`src/rtl/note_player.sv`:
```
// Note timing and phase generation: latches a note from the song reader, fetches its
// phase step from the frequency ROM, counts beats and advances the phase on request.
module note_player #(
   parameter int unsigned STEP_W  = 20,
   parameter int unsigned PHASE_W = 22
) (
   input  logic               clk,
   input  logic               reset,
   input  logic               play_enable,
   input  logic [5:0]         note_to_load,
   input  logic [5:0]         duration_to_load,
   input  logic               load_new_note,
   input  logic               beat,
   input  logic               generate_next_sample,
   output logic [5:0]         freq_rom_addr,
   input  logic [STEP_W-1:0]  freq_rom_data,
   output logic [PHASE_W-1:0] phase,
   output logic               sample_valid,
   output logic               note_active,
   output logic               done_with_note
);

   localparam logic [1:0] IDLE  = 2'd0;
   localparam logic [1:0] FETCH = 2'd1;
   localparam logic [1:0] PLAY  = 2'd2;

   logic [1:0]         state_q, state_d;
   logic [5:0]         addr_q, addr_d;
   logic [PHASE_W-1:0] phase_q, phase_d;
   logic [STEP_W-1:0]  step_q, step_d;
   logic [5:0]         count_q, count_d;
   logic               sample_valid_q, sample_valid_d;
   logic               done_q, done_d;

   always_comb begin
      state_d        = state_q;
      addr_d         = addr_q;
      phase_d        = phase_q;
      step_d         = step_q;
      count_d        = count_q;
      sample_valid_d = 1'b0;
      done_d         = 1'b0;

      // A load pre-empts everything, including a coincident final beat.
      if (load_new_note) begin
         addr_d  = note_to_load;
         count_d = duration_to_load;
         phase_d = '0;
         state_d = FETCH;
      end else begin
         unique case (state_q)
            IDLE: begin
            end
            FETCH: begin
               step_d  = freq_rom_data;
               state_d = PLAY;
               // Zero-length notes end as soon as the step is in hand.
               if (play_enable && (count_q == 6'd0)) begin
                  done_d  = 1'b1;
                  state_d = IDLE;
               end
            end
            PLAY: begin
               if (play_enable) begin
                  if (generate_next_sample) begin
                     sample_valid_d = 1'b1;
                     phase_d = (addr_q != 6'd0) ? phase_q + PHASE_W'(step_q) : '0;
                  end
                  if (count_q == 6'd0) begin
                     done_d  = 1'b1;
                     state_d = IDLE;
                  end else if (beat) begin
                     count_d = count_q - 6'd1;
                     if (count_q == 6'd1) begin
                        done_d  = 1'b1;
                        state_d = IDLE;
                     end
                  end
               end
            end
            default: state_d = IDLE;
         endcase
      end
   end

   always_ff @(posedge clk) begin
      if (reset) begin
         state_q        <= IDLE;
         addr_q         <= '0;
         phase_q        <= '0;
         step_q         <= '0;
         count_q        <= '0;
         sample_valid_q <= 1'b0;
         done_q         <= 1'b0;
      end else begin
         state_q        <= state_d;
         addr_q         <= addr_d;
         phase_q        <= phase_d;
         step_q         <= step_d;
         count_q        <= count_d;
         sample_valid_q <= sample_valid_d;
         done_q         <= done_d;
      end
   end

   assign freq_rom_addr  = addr_q;
   assign phase          = phase_q;
   assign sample_valid   = sample_valid_q;
   assign done_with_note = done_q;
   assign note_active    = (state_q == PLAY) && (addr_q != 6'd0);

endmodule

```
`config.mk`:
```
export PLATFORM = asap7
export DESIGN_NAME = note_player
export DESIGN_NICKNAME = d
export VERILOG_FILES = /design/src/rtl/note_player.sv
export SDC_FILE = /design/constraint.sdc
export NUM_CORES = 1
export LEC_CHECK = 0
export ABC_AREA = 0
export BUFFER_PORTS_ARGS = -buffer_cell BUFx2_ASAP7_75t_R
export CAP_MARGIN = 0
export CORE_MARGIN = 1.2
export CORE_UTILIZATION = 30
export CORNER = BC
export CTS_CLUSTER_SIZE = 30
export DETAILED_ROUTE_END_ITERATION = 12
export REMOVE_ABC_BUFFERS = 1
export SLEW_MARGIN = 5
export SYNTH_ARGS = -nofsm -noshare
export SYNTH_HDL_FRONTEND = slang
export SYNTH_SLANG_ARGS = --single-unit
```
`constraint.sdc`:
```
# times in ps, capacitances in fF
create_clock -name clk -period 256 [get_ports clk]
set_input_delay 38.4 -clock clk [delete_from_list [all_inputs] [get_ports clk]]
set_output_delay 38.4 -clock clk [all_outputs]
set_load 10 [all_outputs]
```
After elaboration in Yosys (flattened, before gate mapping). Cells that the tools add are included.

Add/sub/neg operators: 2. Reductions and logical operators: 15. Equal/unequal tests: 11. Bitwise logic cells: 4. Mux-type cells: 20.

Operators by type and width (number): two-way mux 6 bit (5); adder 22 x 20 -> 22 bit (1); two-way mux 22 bit (1); AND reduction 4 bit (3); two-way mux 2 bit (5); inequality test 3 bit (second input constant) (3); inequality test 4 bit (second input constant) (2); two-way mux 1 bit (7); equality test 6 x 1 -> 1 bit (second input constant) (1); logical NOT 6 bit (1); inequality test 2 bit (second input constant) (3); one-hot mux 2 bit (3 select lines) (1); nonzero test 2 bit (3); nonzero test 6 bit (1); subtractor 6 x 1 -> 6 bit (second input constant) (1); NOT 1 bit (4); OR reduction 4 bit (1); AND reduction 3 bit (1); equality test 2 x 1 -> 1 bit (second input constant) (1); equality test 2 bit (second input constant) (1); logical AND 1 bit (2); logical NOT 2 bit (1); one-hot mux 1 bit (2 select lines) (1); AND reduction 2 bit (1); OR reduction 2 bit (1).

Bits of input ports: 38. Register bits after elaboration: 58. Word-level logic and storage cells: 60. Output and inout bits: 31.

Depth between registers and ports, before layout. Gate-level depths: netlist of run 1.

Word-level depth: 7. Mapped depth: 9. Depth with buffers taken out: 9.

Least setup slack after synthesis of run 1. No wires, ideal clock.

Kind: reg2reg. From: register phase_q[1], in the netlist phase[1]. To: register phase_q[18], in the netlist phase[18]. Data arrival time: 276.7 ps. Buffers on the path: 0. Setup time: 10.6 ps. Period minus slack after synthesis: 287.3 ps. Cell stages (with the launch flop): 10. Setup slack: -31.3 ps. Data required time: 245.4 ps. Cell sequence: DFFHQNx1 INVx1 FAx1 MAJx2 OA211x2 AO21x2 OA21x2 OA211x2 AND5x1 OR4x2.

Cells in the longest elaborated chain, start to end: 2.

RTL lines: from (decl) (RTL line 29) `logic [PHASE_W-1:0] phase_q, phase_d;`; from (signal assigned) (RTL line 98) `phase_q <= phase_d;`; adder 22 x 20 -> 22 bit (RTL line 67) `phase_d = (addr_q != 6'd0) ? phase_q + PHASE_W'(step_q) : '0;`; two-way mux 22 bit (RTL line 67).

Every way passes these cells. A chain may end at the register's enable or synchronous reset.

Worst setup path in the final report of run 1.
From: register step_q[0]. To: register phase_q[18], in the netlist phase[18].

Cells in the longest elaborated chain, start to end: 2.

RTL lines: from (decl) (RTL line 30) `logic [STEP_W-1:0] step_q, step_d;`; from (signal assigned) (RTL line 99) `step_q <= step_d;`; adder 22 x 20 -> 22 bit (RTL line 67); two-way mux 22 bit (RTL line 67).

Every way passes these cells.

==> metrics.csv, run 1 <==
metric,value,unit
p_int,0.000577,W
setup_viol,0,
clk_pin_slew_worst_paths,15,ps
cts_tree,built,
period_share,98.1,%
hp-start,reset,
dpl.hpwl,1150,µm
syn_area,64.3,µm²
dp_worst_setup_slack,3.13,ps
cts_root_buf,BUFx4,
start_util,30.8,%
numPortBuffers,68,
p_comb_share,16.9,%
final_common_cell,BUFx2,
ff_latch_area,16.9,µm²
routabilityCongestion,0.557,
clock_path_buffers,2,
drive_gt1_share,48.1,%
finClkSkew,4.34,ps
ant_nets,0,
grtUsageTotal,6.36,%
critPathKind,reg -> reg,
relSlewSlack,66.5,%
worstMarginPinSlew,107,ps
numClockSinks,58,
postSynthAreaPerCell,0.123,µm²
final_nets,632,
hold_class,in -> reg,
ir_drop,0.00230,V
dr.pass1.iters,3,
endpoint_kind,flip-flop,
wire_per_inst,2.11,µm
critPathMaxFanout,4,
worstPathRequired,300,ps
grt_overflow,0,
swShare,27.2,%
placed_area,71.1,µm²
via_per_inst,6.86,
crit_start,step_q[0]$_SDFFE_PP0P_,
power_frac_seq,47.1,%
clkLatencyLatePin,48,ps
hold_depth,2,
cp-start-kind,flip-flop,
p_leak,51.5,nW
ys_types,44,
fin_cells,703,
cp_slowest_stage_delay,41,ps
synth-main-ff-cell,DFFHQNx1,
powerDensity,10800,mW/mm²
outcome,finished clean,
diodes,0,
syn_to_final_growth,14.0,%
drt-initial-drc-count,78,
htreeDepth,3,
fmax,3.98,GHz
core_region_area,209,µm²
fin_crit,251,ps
hold_buffers,0,
die_area,290,µm²
ys_ff_latch,58,
multi_input_area,42.1,µm²
final_cell_mix,"BUFx2, DFFHQNx1, NAND2x1",
dp.cells,683,
io_pins,69,
r2r_cells,9,
worstReg2RegEnd,phase[18]$_SDFFE_PP0P_,
seq_area_frac_synth,26.3,%
final_area,73.3,µm²
fillers,1023,
fin_ws,4.81,ps
vias,4824,
rows,53,
syn_inst,522,
cts_made_buffers,9,
die_w,17.0,µm
drc,0,
grt_max_degree,28,
cp-endpoint,phase[18]$_SDFFE_PP0P_,
die_y,17.0,µm
reg2reg_setup_slack,5,ps
cap_violations,0,
worstPathCellList,"NOR2x1, FAx1, MAJx2, OA211x2, AO21x2, OA21x2, OA211x2, AND5x1, OR4x2",
cpMostUsedCell,OA211x2,
synth-warning-count,1,
grt_pass1_vias,4633,
clockPowerShare,36.1,%
cp.arrival,295,ps
holdWs,6.38,ps
p_sw,0.000215,W
crit_slowest_cell,DFFHQNx1,
grt_pass1_wl,2310,µm
hold_viol_final,0,
slew_viol_final,0,
async_flop_share,0,%
drt_wl_total,1480,µm
r2r-start,step_q[0]$_SDFFE_PP0P_,
## final cells by class
| type | instances | share of cell area [%] |
|---|---|---|
| flip-flops and latches | 58 | 23.1 |
| repair buffers | 95 | 10.1 |
| inverters | 48 | 2.86 |
| well taps | 106 | 4.22 |
| multi-input cells | 381 | 57.4 |
| clock inverters | 1 | 0.0994 |
| clock buffers | 14 | 2.25 |
## worst min path at each step
stage | endpoint | slack, ps
finish | count_q[4]$_SDFFE_PP0P_ | 6
global route | count_q[4]$_SDFFE_PP0P_ | 3
CTS | count_q[4]$_SDFFE_PP0P_ | 4
detailed placement | phase[9]$_SDFFE_PP0P_ | 48
global placement | phase[9]$_SDFFE_PP0P_ | 47
floorplan | count_q[4]$_SDFFE_PP0P_ | 35
## cell usage after synthesis (5+ instances only)
cell | n | share of area [%]
AND2x2 | 35 | 4.8
AND3x1 | 28 | 3.8
AND4x1 | 10 | 1.6
AND5x1 | 5 | 0.91
AO211x2 | 6 | 2.2
AO21x1 | 15 | 2.0
AOI21x1 | 8 | 1.5
BUFx2 | 20 | 2.3
BUFx3 | 5 | 0.68
BUFx6f | 6 | 1.4
DFFHQNx1 | 58 | 26
INVx1 | 48 | 3.3
MAJx2 | 18 | 3.7
NAND2x1 | 55 | 7.5
NOR2x1 | 18 | 2.4
OA211x2 | 38 | 6.9
OA21x2 | 23 | 3.7
OAI21x1 | 12 | 2.2
OR2x2 | 15 | 2.0
OR3x1 | 20 | 2.7
OR4x1 | 10 | 1.6
XNOR2x2 | 13 | 3.2
XOR2x2 | 20 | 5.0
## logic make-up (layout without fill, tap and decap cells)
kind of cell	Yosys count	after routing	share of synthesized area, %
AND/OR/NAND/NOR	207	207	30.0
AO/OA/AOI/OAI	120	120	22.7
buffers and inverters	83	158	8.30
flip-flops	58	58	26.3
XOR/XNOR	35	35	8.78
adder cells (fa/ha/maj)	19	19	3.99
## state kept, by name, summed over array words and instances, names as in the netlist
signal,cells
phase,22
freq_rom_addr,6
sample_valid,1
state_q,2
done_with_note,1
step_q,20
count_q,6
## routing by layer
layer  GRT usage, %  wire length, µm  vias to the layer above
M1                -                -                     1945
M2             13.6              580                     2564
M3             13.0              728                      255
M4             1.90              111                       60
M5             2.34               63                        0
M6                0                0                        0
M7                0                0                        -
## stage by stage
stage | power, W | TNS, ps | utilization [%]
6_report | 0.000792 | 0 | 35.1
5_1_grt | 0.000816 | -0.00308 | 35.1
4_1_cts | 0.000797 | 0 | 34.9
3_5_place_dp | 0.000517 | 0 | 34.1
3_3_place_gp | 0.000516 | 0 | 34.1
2_1_floorplan | 0.000481 | -95.1 | -
## power by group through the flow
stage | sequential, W | combinational, W | clock (W)
6_report | 0.000373 | 0.000134 | 0.000286
5_1_grt | 0.000374 | 0.000140 | 0.000303
4_1_cts | 0.000373 | 0.000133 | 0.000291
3_5_place_dp | 0.000384 | 0.000133 | 0
3_3_place_gp | 0.000384 | 0.000132 | 0
2_1_floorplan | 0.000385 | 0.0000967 | 0
## critical path, delay by kind of cell, from the launching register on
kind,cells,cell delay (ps)
adders and majority gates,2,49
AOI/OAI and AO/OA,4,91
and+or+nand+nor,3,65
DFF,1,41
## what timing repair did
| action | 4_1_cts | 5_1_grt |
|---|---|---|
| setup buffers | 0 | 5 |
| endpoints found under the setup margin | 0 | 2 |
| resized for setup | 0 | 2 |
(Power assumes the default switching activity.)
==> run 2: changes to the inputs <==
--- a/config.mk
+++ b/config.mk
@@ -13,6 +13,7 @@
 export CORNER = BC
 export CTS_CLUSTER_SIZE = 30
 export DETAILED_ROUTE_END_ITERATION = 12
+export MAX_ROUTING_LAYER = M5
 export REMOVE_ABC_BUFFERS = 1
 export SLEW_MARGIN = 5
 export SYNTH_ARGS = -nofsm -noshare
==> constraint.sdc (replaced) <==
# times in ps, capacitances in fF
create_clock -name clk -period 256 [get_ports clk]
set_input_delay 25.6 -clock clk [delete_from_list [all_inputs] [get_ports clk]]
set_output_delay 25.6 -clock clk [all_outputs]
set_load 10 [all_outputs]
==> metrics.csv, run 2 (synthesis results as in run 1) <==
metric,value,unit,change
io_pins,69,,unchanged
p_leak,52.4,nW,was 51.5 nW
clk_pin_slew_worst_paths,16,ps,was 15 ps
core_region_area,209,µm²,unchanged
drc,0,,unchanged
cp.arrival,293,ps,was 295 ps
outcome,finished clean,,unchanged
clock_path_buffers,2,,unchanged
wire_per_inst,2.02,µm,was 2.11 µm
wl_m4,89,µm,was 111 µm
clockPowerShare,40.1,%,was 36.1%
wl_m2,603,µm,was 580 µm
worstMarginPinSlew,122,ps,was 107 ps
worstPathRequired,301,ps,was 300 ps
via_per_inst,6.72,,was 6.86
die_area,290,µm²,unchanged
cap_violations,0,,unchanged
grt_pass1_vias,4773,,was 4633
reg2reg_setup_slack,8,ps,was 5 ps
r2r_cells,9,,unchanged
critPathMaxFanout,4,,unchanged
fmax,4.03,GHz,was 3.98 GHz
powerDensity,11400,mW/mm²,was 10800 mW/mm²
grtUsageTotal,8.26,%,was 6.36%
largest_reg_flops,22,,unchanged
fin_crit,248,ps,was 251 ps
p_int,0.000633,W,was 0.000577 W
diodes,0,,unchanged
numPortBuffers,68,,unchanged
endpoint_kind,flip-flop,,unchanged
multi_input_area,42.0,µm²,was 42.1 µm²
grt_overflow,0,,unchanged
cp-start-kind,flip-flop,,unchanged
vias,4909,,was 4824
power_frac_seq,43.3,%,was 47.1%
r2r-start,phase[1]$_SDFFE_PP0P_,,was step_q[0]$_SDFFE_PP0P_
finClkSkew,3.47,ps,was 4.34 ps
drive_gt1_share,50.1,%,was 48.1%
final_common_cell,BUFx2,,unchanged
period_share,96.8,%,was 98.1%
wl_m3,727,µm,was 728 µm
finalPower,0.000860,W,was 0.000792 W
relSlewSlack,61.8,%,was 66.5%
routabilityCongestion,0.614,,was 0.557
dpl.hpwl,1160,µm,was 1150 µm
ff_latch_area,16.9,µm²,unchanged
cts_made_buffers,9,,unchanged
hold_viol_final,0,,unchanged
p_comb_share,16.6,%,was 16.9%
min_to,count_q[3]$_SDFFE_PP0P_,,was count_q[4]$_SDFFE_PP0P_
hold_class,in -> reg,,unchanged
cts_setup_buffers,0,,unchanged
hp-start,load_new_note,,was reset
p_sw,0.000227,W,was 0.000215 W
die_y,17.0,µm,unchanged
placed_area,71.0,µm²,was 71.1 µm²
final_cell_mix,"BUFx2, DFFHQNx1, NAND2x1",,unchanged
setup_viol,0,,unchanged
cts_root_buf,BUFx4,,unchanged
highest_layer,M5,,unchanged
start_util,30.8,%,unchanged
ant_nets,0,,unchanged
die_w,17.0,µm,unchanged
dr.pass1.iters,4,,was 3
drt_wl_total,1480,µm,about the same
slew_viol_final,0,,unchanged
numClockSinks,58,,unchanged
syn_to_final_growth,17.5,%,was 14.0%
fillers,1034,,was 1023
critPathKind,reg -> reg,,unchanged
swShare,26.4,%,was 27.2%
holdWs,7.47,ps,was 6.38 ps
clkLatencyLatePin,47,ps,was 48 ps
tns,0,ps,unchanged
rows,53,,unchanged
grt_pass1_wl,2330,µm,was 2310 µm
worstReg2RegEnd,phase[18]$_SDFFE_PP0P_,,unchanged
grt_max_degree,28,,unchanged
ir_drop,0.00422,V,was 0.00230 V
htreeDepth,3,,unchanged
hold_depth,2,,unchanged
final_nets,659,,was 632
drt-initial-drc-count,126,,was 78
final_area,75.5,µm²,was 73.3 µm²
grt_setup_unrepaired,no,,
cts_tree,built,,unchanged
==> run 2: cell types whose count changed in the layout (fill, tap and decap cells not counted) <==
cell,previous run,this run
BUFx2,70,101
NAND2x2,1,0
BUFx24,0,1
INVx3,1,2
AND4x1,9,10
BUFx3,26,22
AND4x2,1,0
BUFx6f,1,0
NAND2x1,54,55
==> run 2: through the flow <==
stage / instances / worst slack (ps) / util, %
3_5_place_dp: 683 / 2.93 / 34.0
6_report: 731 / 8.11 / 36.2
2_1_floorplan: 487 / -31.4 / -
5_1_grt: 731 / 1.85 / 36.2
3_3_place_gp: 683 / 6.28 / 34.0
4_1_cts: 730 / 7.13 / 36.2
==> run 2: worst max path at each step <==
stage | slack, ps | startpoint | cells after the start | endpoint
floorplan | -31 | phase[1]$_SDFFE_PP0P_ | 9 | phase[18]$_SDFFE_PP0P_
global placement | 6 | step_q[1]$_SDFFE_PP0P_ | 9 | phase[18]$_SDFFE_PP0P_
detailed placement | 3 | phase[0]$_SDFFE_PP0P_ | 9 | phase[18]$_SDFFE_PP0P_
CTS | 7 | phase[1]$_SDFFE_PP0P_ | 9 | phase[18]$_SDFFE_PP0P_
global route | 2 | step_q[1]$_SDFFE_PP0P_ | 9 | phase[18]$_SDFFE_PP0P_
finish | 8 | phase[1]$_SDFFE_PP0P_ | 9 | phase[18]$_SDFFE_PP0P_
==> run 2: layer usage <==
layer,vias to the layer above,track usage [%]
M1,2001,-
M6,0,-
M3,192,12.9
M2,2661,14.0
M7,-,-
M4,55,1.83
M5,0,2.05
==> run 2: critical path, stage by stage, from the launching register on <==
cell and delay (ps):
DFFHQNx1 39, INVx1 15, FAx1 20, MAJx2 26, OA211x2 24, AO21x2 24, OA21x2 20, OA211x2 26
AND5x1 21, OR4x2 30
==> run 2: cell type report <==
cell class	count	area share (%)
well taps	106	4.09
clock inverters	2	0.193
inverters	48	2.78
multi-input cells	381	55.7
repair buffers	122	12.2
clock buffers	14	2.66
flip-flops and latches	58	22.4
==> run 2: power by group through the flow <==
stage | registers (W) | clock network (W) | logic, W
floorplan | 0.000385 | 0 | 0.0000967
global placement | 0.000384 | 0 | 0.000132
detailed placement | 0.000384 | 0 | 0.000132
CTS | 0.000373 | 0.000350 | 0.000143
global route | 0.000373 | 0.000362 | 0.000149
finish | 0.000372 | 0.000345 | 0.000143
==> run 2: timing repair <==
item / 4_1_cts / 5_1_grt
endpoints found under the hold margin: 30 / 1
hold buffers: 31 / 1
resized for setup: 0 / 0
==> run 3: changes to the inputs <==
--- a/config.mk
+++ b/config.mk
@@ -9,7 +9,7 @@
 export BUFFER_PORTS_ARGS = -buffer_cell BUFx2_ASAP7_75t_R
 export CAP_MARGIN = 0
 export CORE_MARGIN = 1.2
-export CORE_UTILIZATION = 30
+export CORE_UTILIZATION = 39
 export CORNER = BC
 export CTS_CLUSTER_SIZE = 30
 export DETAILED_ROUTE_END_ITERATION = 12
==> constraint.sdc (replaced) <==
# times in ps, capacitances in fF
create_clock -name clk -period 256 [get_ports clk]
set_input_delay 51.2 -clock clk [delete_from_list [all_inputs] [get_ports clk]]
set_output_delay 51.2 -clock clk [all_outputs]
set_load 10 [all_outputs]
==> metrics.csv, run 3 (synthesis results as in run 1) <==
metric,value,unit,change
outcome,finished clean,,unchanged
drive_gt1_share,47.5,%,was 50.1%
ir_drop,0.00475,V,was 0.00422 V
ant_nets,0,,unchanged
syn_to_final_growth,13.9,%,was 17.5%
hold_buffers,0,,was 31
holdWs,17.4,ps,was 7.47 ps
final_nets,629,,was 659
worstReg2RegEnd,phase[18]$_SDFFE_PP0P_,,unchanged
ff_latch_area,16.9,µm²,unchanged
fin_crit,248,ps,about the same
wire_per_inst,2.08,µm,was 2.02 µm
die_w,15.2,µm,was 17.0 µm
core_region_area,162,µm²,was 209 µm²
grt_pass1_wl,2250,µm,was 2330 µm
finClkSkew,3.15,ps,was 3.47 ps
drt-initial-drc-count,89,,was 126
diodes,0,,unchanged
r2r-start,step_q[0]$_SDFFE_PP0P_,,was phase[1]$_SDFFE_PP0P_
clk_pin_slew_worst_paths,16,ps,about the same
grt_pass1_vias,4551,,was 4773
grt_setup_unrepaired,no,,unchanged
cap_violations,0,,unchanged
critPathKind,reg -> reg,,unchanged
cpMostUsedCell,OA211x2,,unchanged
critical-path-top-delay-family,compound AO/OA/AOI/OAI gates,,unchanged
grt_max_degree,27,,was 28
die_area,232,µm²,was 290 µm²
cp.arrival,293,ps,about the same
multi_input_area,42.0,µm²,unchanged
relSlewSlack,64.7,%,was 61.8%
p_comb_share,15.6,%,was 16.6%
start_util,39.6,%,was 30.8%
endpoint_kind,flip-flop,,unchanged
vias,4848,,was 4909
via_per_inst,7.05,,was 6.72
worstPathRequired,301,ps,about the same
hold_class,in -> reg,,unchanged
largest_reg_flops,22,,unchanged
r2r_cells,9,,unchanged
final_common_cell,BUFx2,,unchanged
htreeDepth,3,,unchanged
die_y,15.2,µm,was 17.0 µm
swShare,25.9,%,was 26.4%
post_cts_resized,0,,unchanged
numClockSinks,58,,unchanged
p_int,0.000643,W,was 0.000633 W
numPortBuffers,68,,unchanged
p_leak,51.4,nW,was 52.4 nW
cts_tree,built,,unchanged
clockPowerShare,41.6,%,was 40.1%
grtUsageTotal,10.0,%,was 8.26%
critPathMaxFanout,4,,unchanged
fmax,4.04,GHz,was 4.03 GHz
critPathBufInv,0,,was 1
crit_slowest_cell,DFFHQNx1,,unchanged
dr.pass1.iters,4,,unchanged
hp-start,reset,,was load_new_note
hold_viol_final,0,,unchanged
cp-start-kind,flip-flop,,unchanged
cts_setup_buffers,0,,unchanged
grt_overflow,0,,unchanged
hold_depth,2,,unchanged
reg2reg_setup_slack,8,ps,about the same
cts_made_buffers,9,,unchanged
dpl.hpwl,1100,µm,was 1160 µm
fillers,858,,was 1034
setup_viol,0,,unchanged
worstMarginPinSlew,113,ps,was 122 ps
final_cell_mix,"BUFx2, DFFHQNx1, NAND2x1",,unchanged
slew_viol_final,0,,unchanged
routabilityCongestion,0.624,,was 0.614
clkLatencyLatePin,47,ps,about the same
worstPathCellList,"NOR2x1, FAx1, MAJx2, OA211x2, AO21x2, OA21x2, OA211x2, AND5x1, OR4x2",,"was INVx1, FAx1, MAJx2, OA211x2, AO21x2, OA21x2, OA211x2, AND5x1, OR4x2"
period_share,96.7,%,was 96.8%
power_frac_seq,42.8,%,was 43.3%
rows,47,,was 53
powerDensity,11900,mW/mm²,was 11400 mW/mm²
p_sw,0.000225,W,was 0.000227 W
drt_wl_total,1430,µm,was 1480 µm
min_to,count_q[4]$_SDFFE_PP0P_,,was count_q[3]$_SDFFE_PP0P_
clock_path_buffers,2,,unchanged
tns,0,ps,unchanged
cp_slowest_stage_delay,41,ps,was 39 ps
io_pins,69,,unchanged
drc,0,,unchanged
cts_root_buf,BUFx4,,unchanged
==> run 3: cell types whose count changed in the layout (fill, tap and decap cells not counted) <==
cell,previous run,this run
BUFx2,101,69
BUFx6f,0,2
BUFx12,2,1
BUFx24,1,2
BUFx4f,1,0
==> run 3: per-stage QoR <==
step                utilization [%]  worst slack (ps)  std cells  area [µm²]  power [W]
global placement               43.6              4.92        672        70.9   0.000518
detailed placement             43.6              1.62        672        70.9   0.000519
global route                   45.1              1.29        688        73.2   0.000892
floorplan                         -             -31.4        487        61.1   0.000481
finish                         45.1              8.38        688        73.2   0.000869
CTS                            45.0              5.83        687        73.1   0.000874
==> run 3: worst register-to-register path: stages (launching register included) <==
cell      delay (ps)
DFFHQNx1          41
NOR2x1            14
FAx1              20
MAJx2             26
OA211x2           24
AO21x2            24
OA21x2            20
OA211x2           26
AND5x1            21
OR4x2             30
==> run 3: layout make-up <==
type / count / area share [%]
Sequential cell: 58 / 23.1
Inverter: 48 / 2.87
Multi-Input combinational cell: 381 / 57.4
Tap cell: 94 / 3.74
Timing Repair Buffer: 92 / 9.80
Clock inverter: 2 / 0.199
Clock buffer: 13 / 2.87
==> run 3: power groups by stage <==
stage	clock network, W	registers [W]	logic (W)
floorplan	0	0.000385	0.0000967
global placement	0	0.000383	0.000135
detailed placement	0	0.000384	0.000135
CTS	0.000366	0.000372	0.000136
global route	0.000377	0.000373	0.000142
finish	0.000361	0.000372	0.000135
==> run 3: how the worst max path moves through the flow <==
| stage | start | end | slack [ps] | cells past startpoint |
|---|---|---|---|---|
| 2_1_floorplan | phase[1]$_SDFFE_PP0P_ | phase[18]$_SDFFE_PP0P_ | -31 | 9 |
| 3_3_place_gp | step_q[1]$_SDFFE_PP0P_ | phase[18]$_SDFFE_PP0P_ | 5 | 9 |
| 3_5_place_dp | phase[1]$_SDFFE_PP0P_ | phase[18]$_SDFFE_PP0P_ | 2 | 9 |
| 4_1_cts | phase[1]$_SDFFE_PP0P_ | phase[18]$_SDFFE_PP0P_ | 6 | 9 |
| 5_1_grt | phase[0]$_SDFFE_PP0P_ | phase[18]$_SDFFE_PP0P_ | 1 | 9 |
| 6_report | step_q[0]$_SDFFE_PP0P_ | phase[18]$_SDFFE_PP0P_ | 8 | 9 |
==> run 3: metal layers <==
metal | global-route usage, % | wire [µm]
M6 | - | 0
M5 | 3.05 | 62
M4 | 2.22 | 117
M2 | 17.4 | 579
M7 | - | 0
M3 | 14.9 | 674
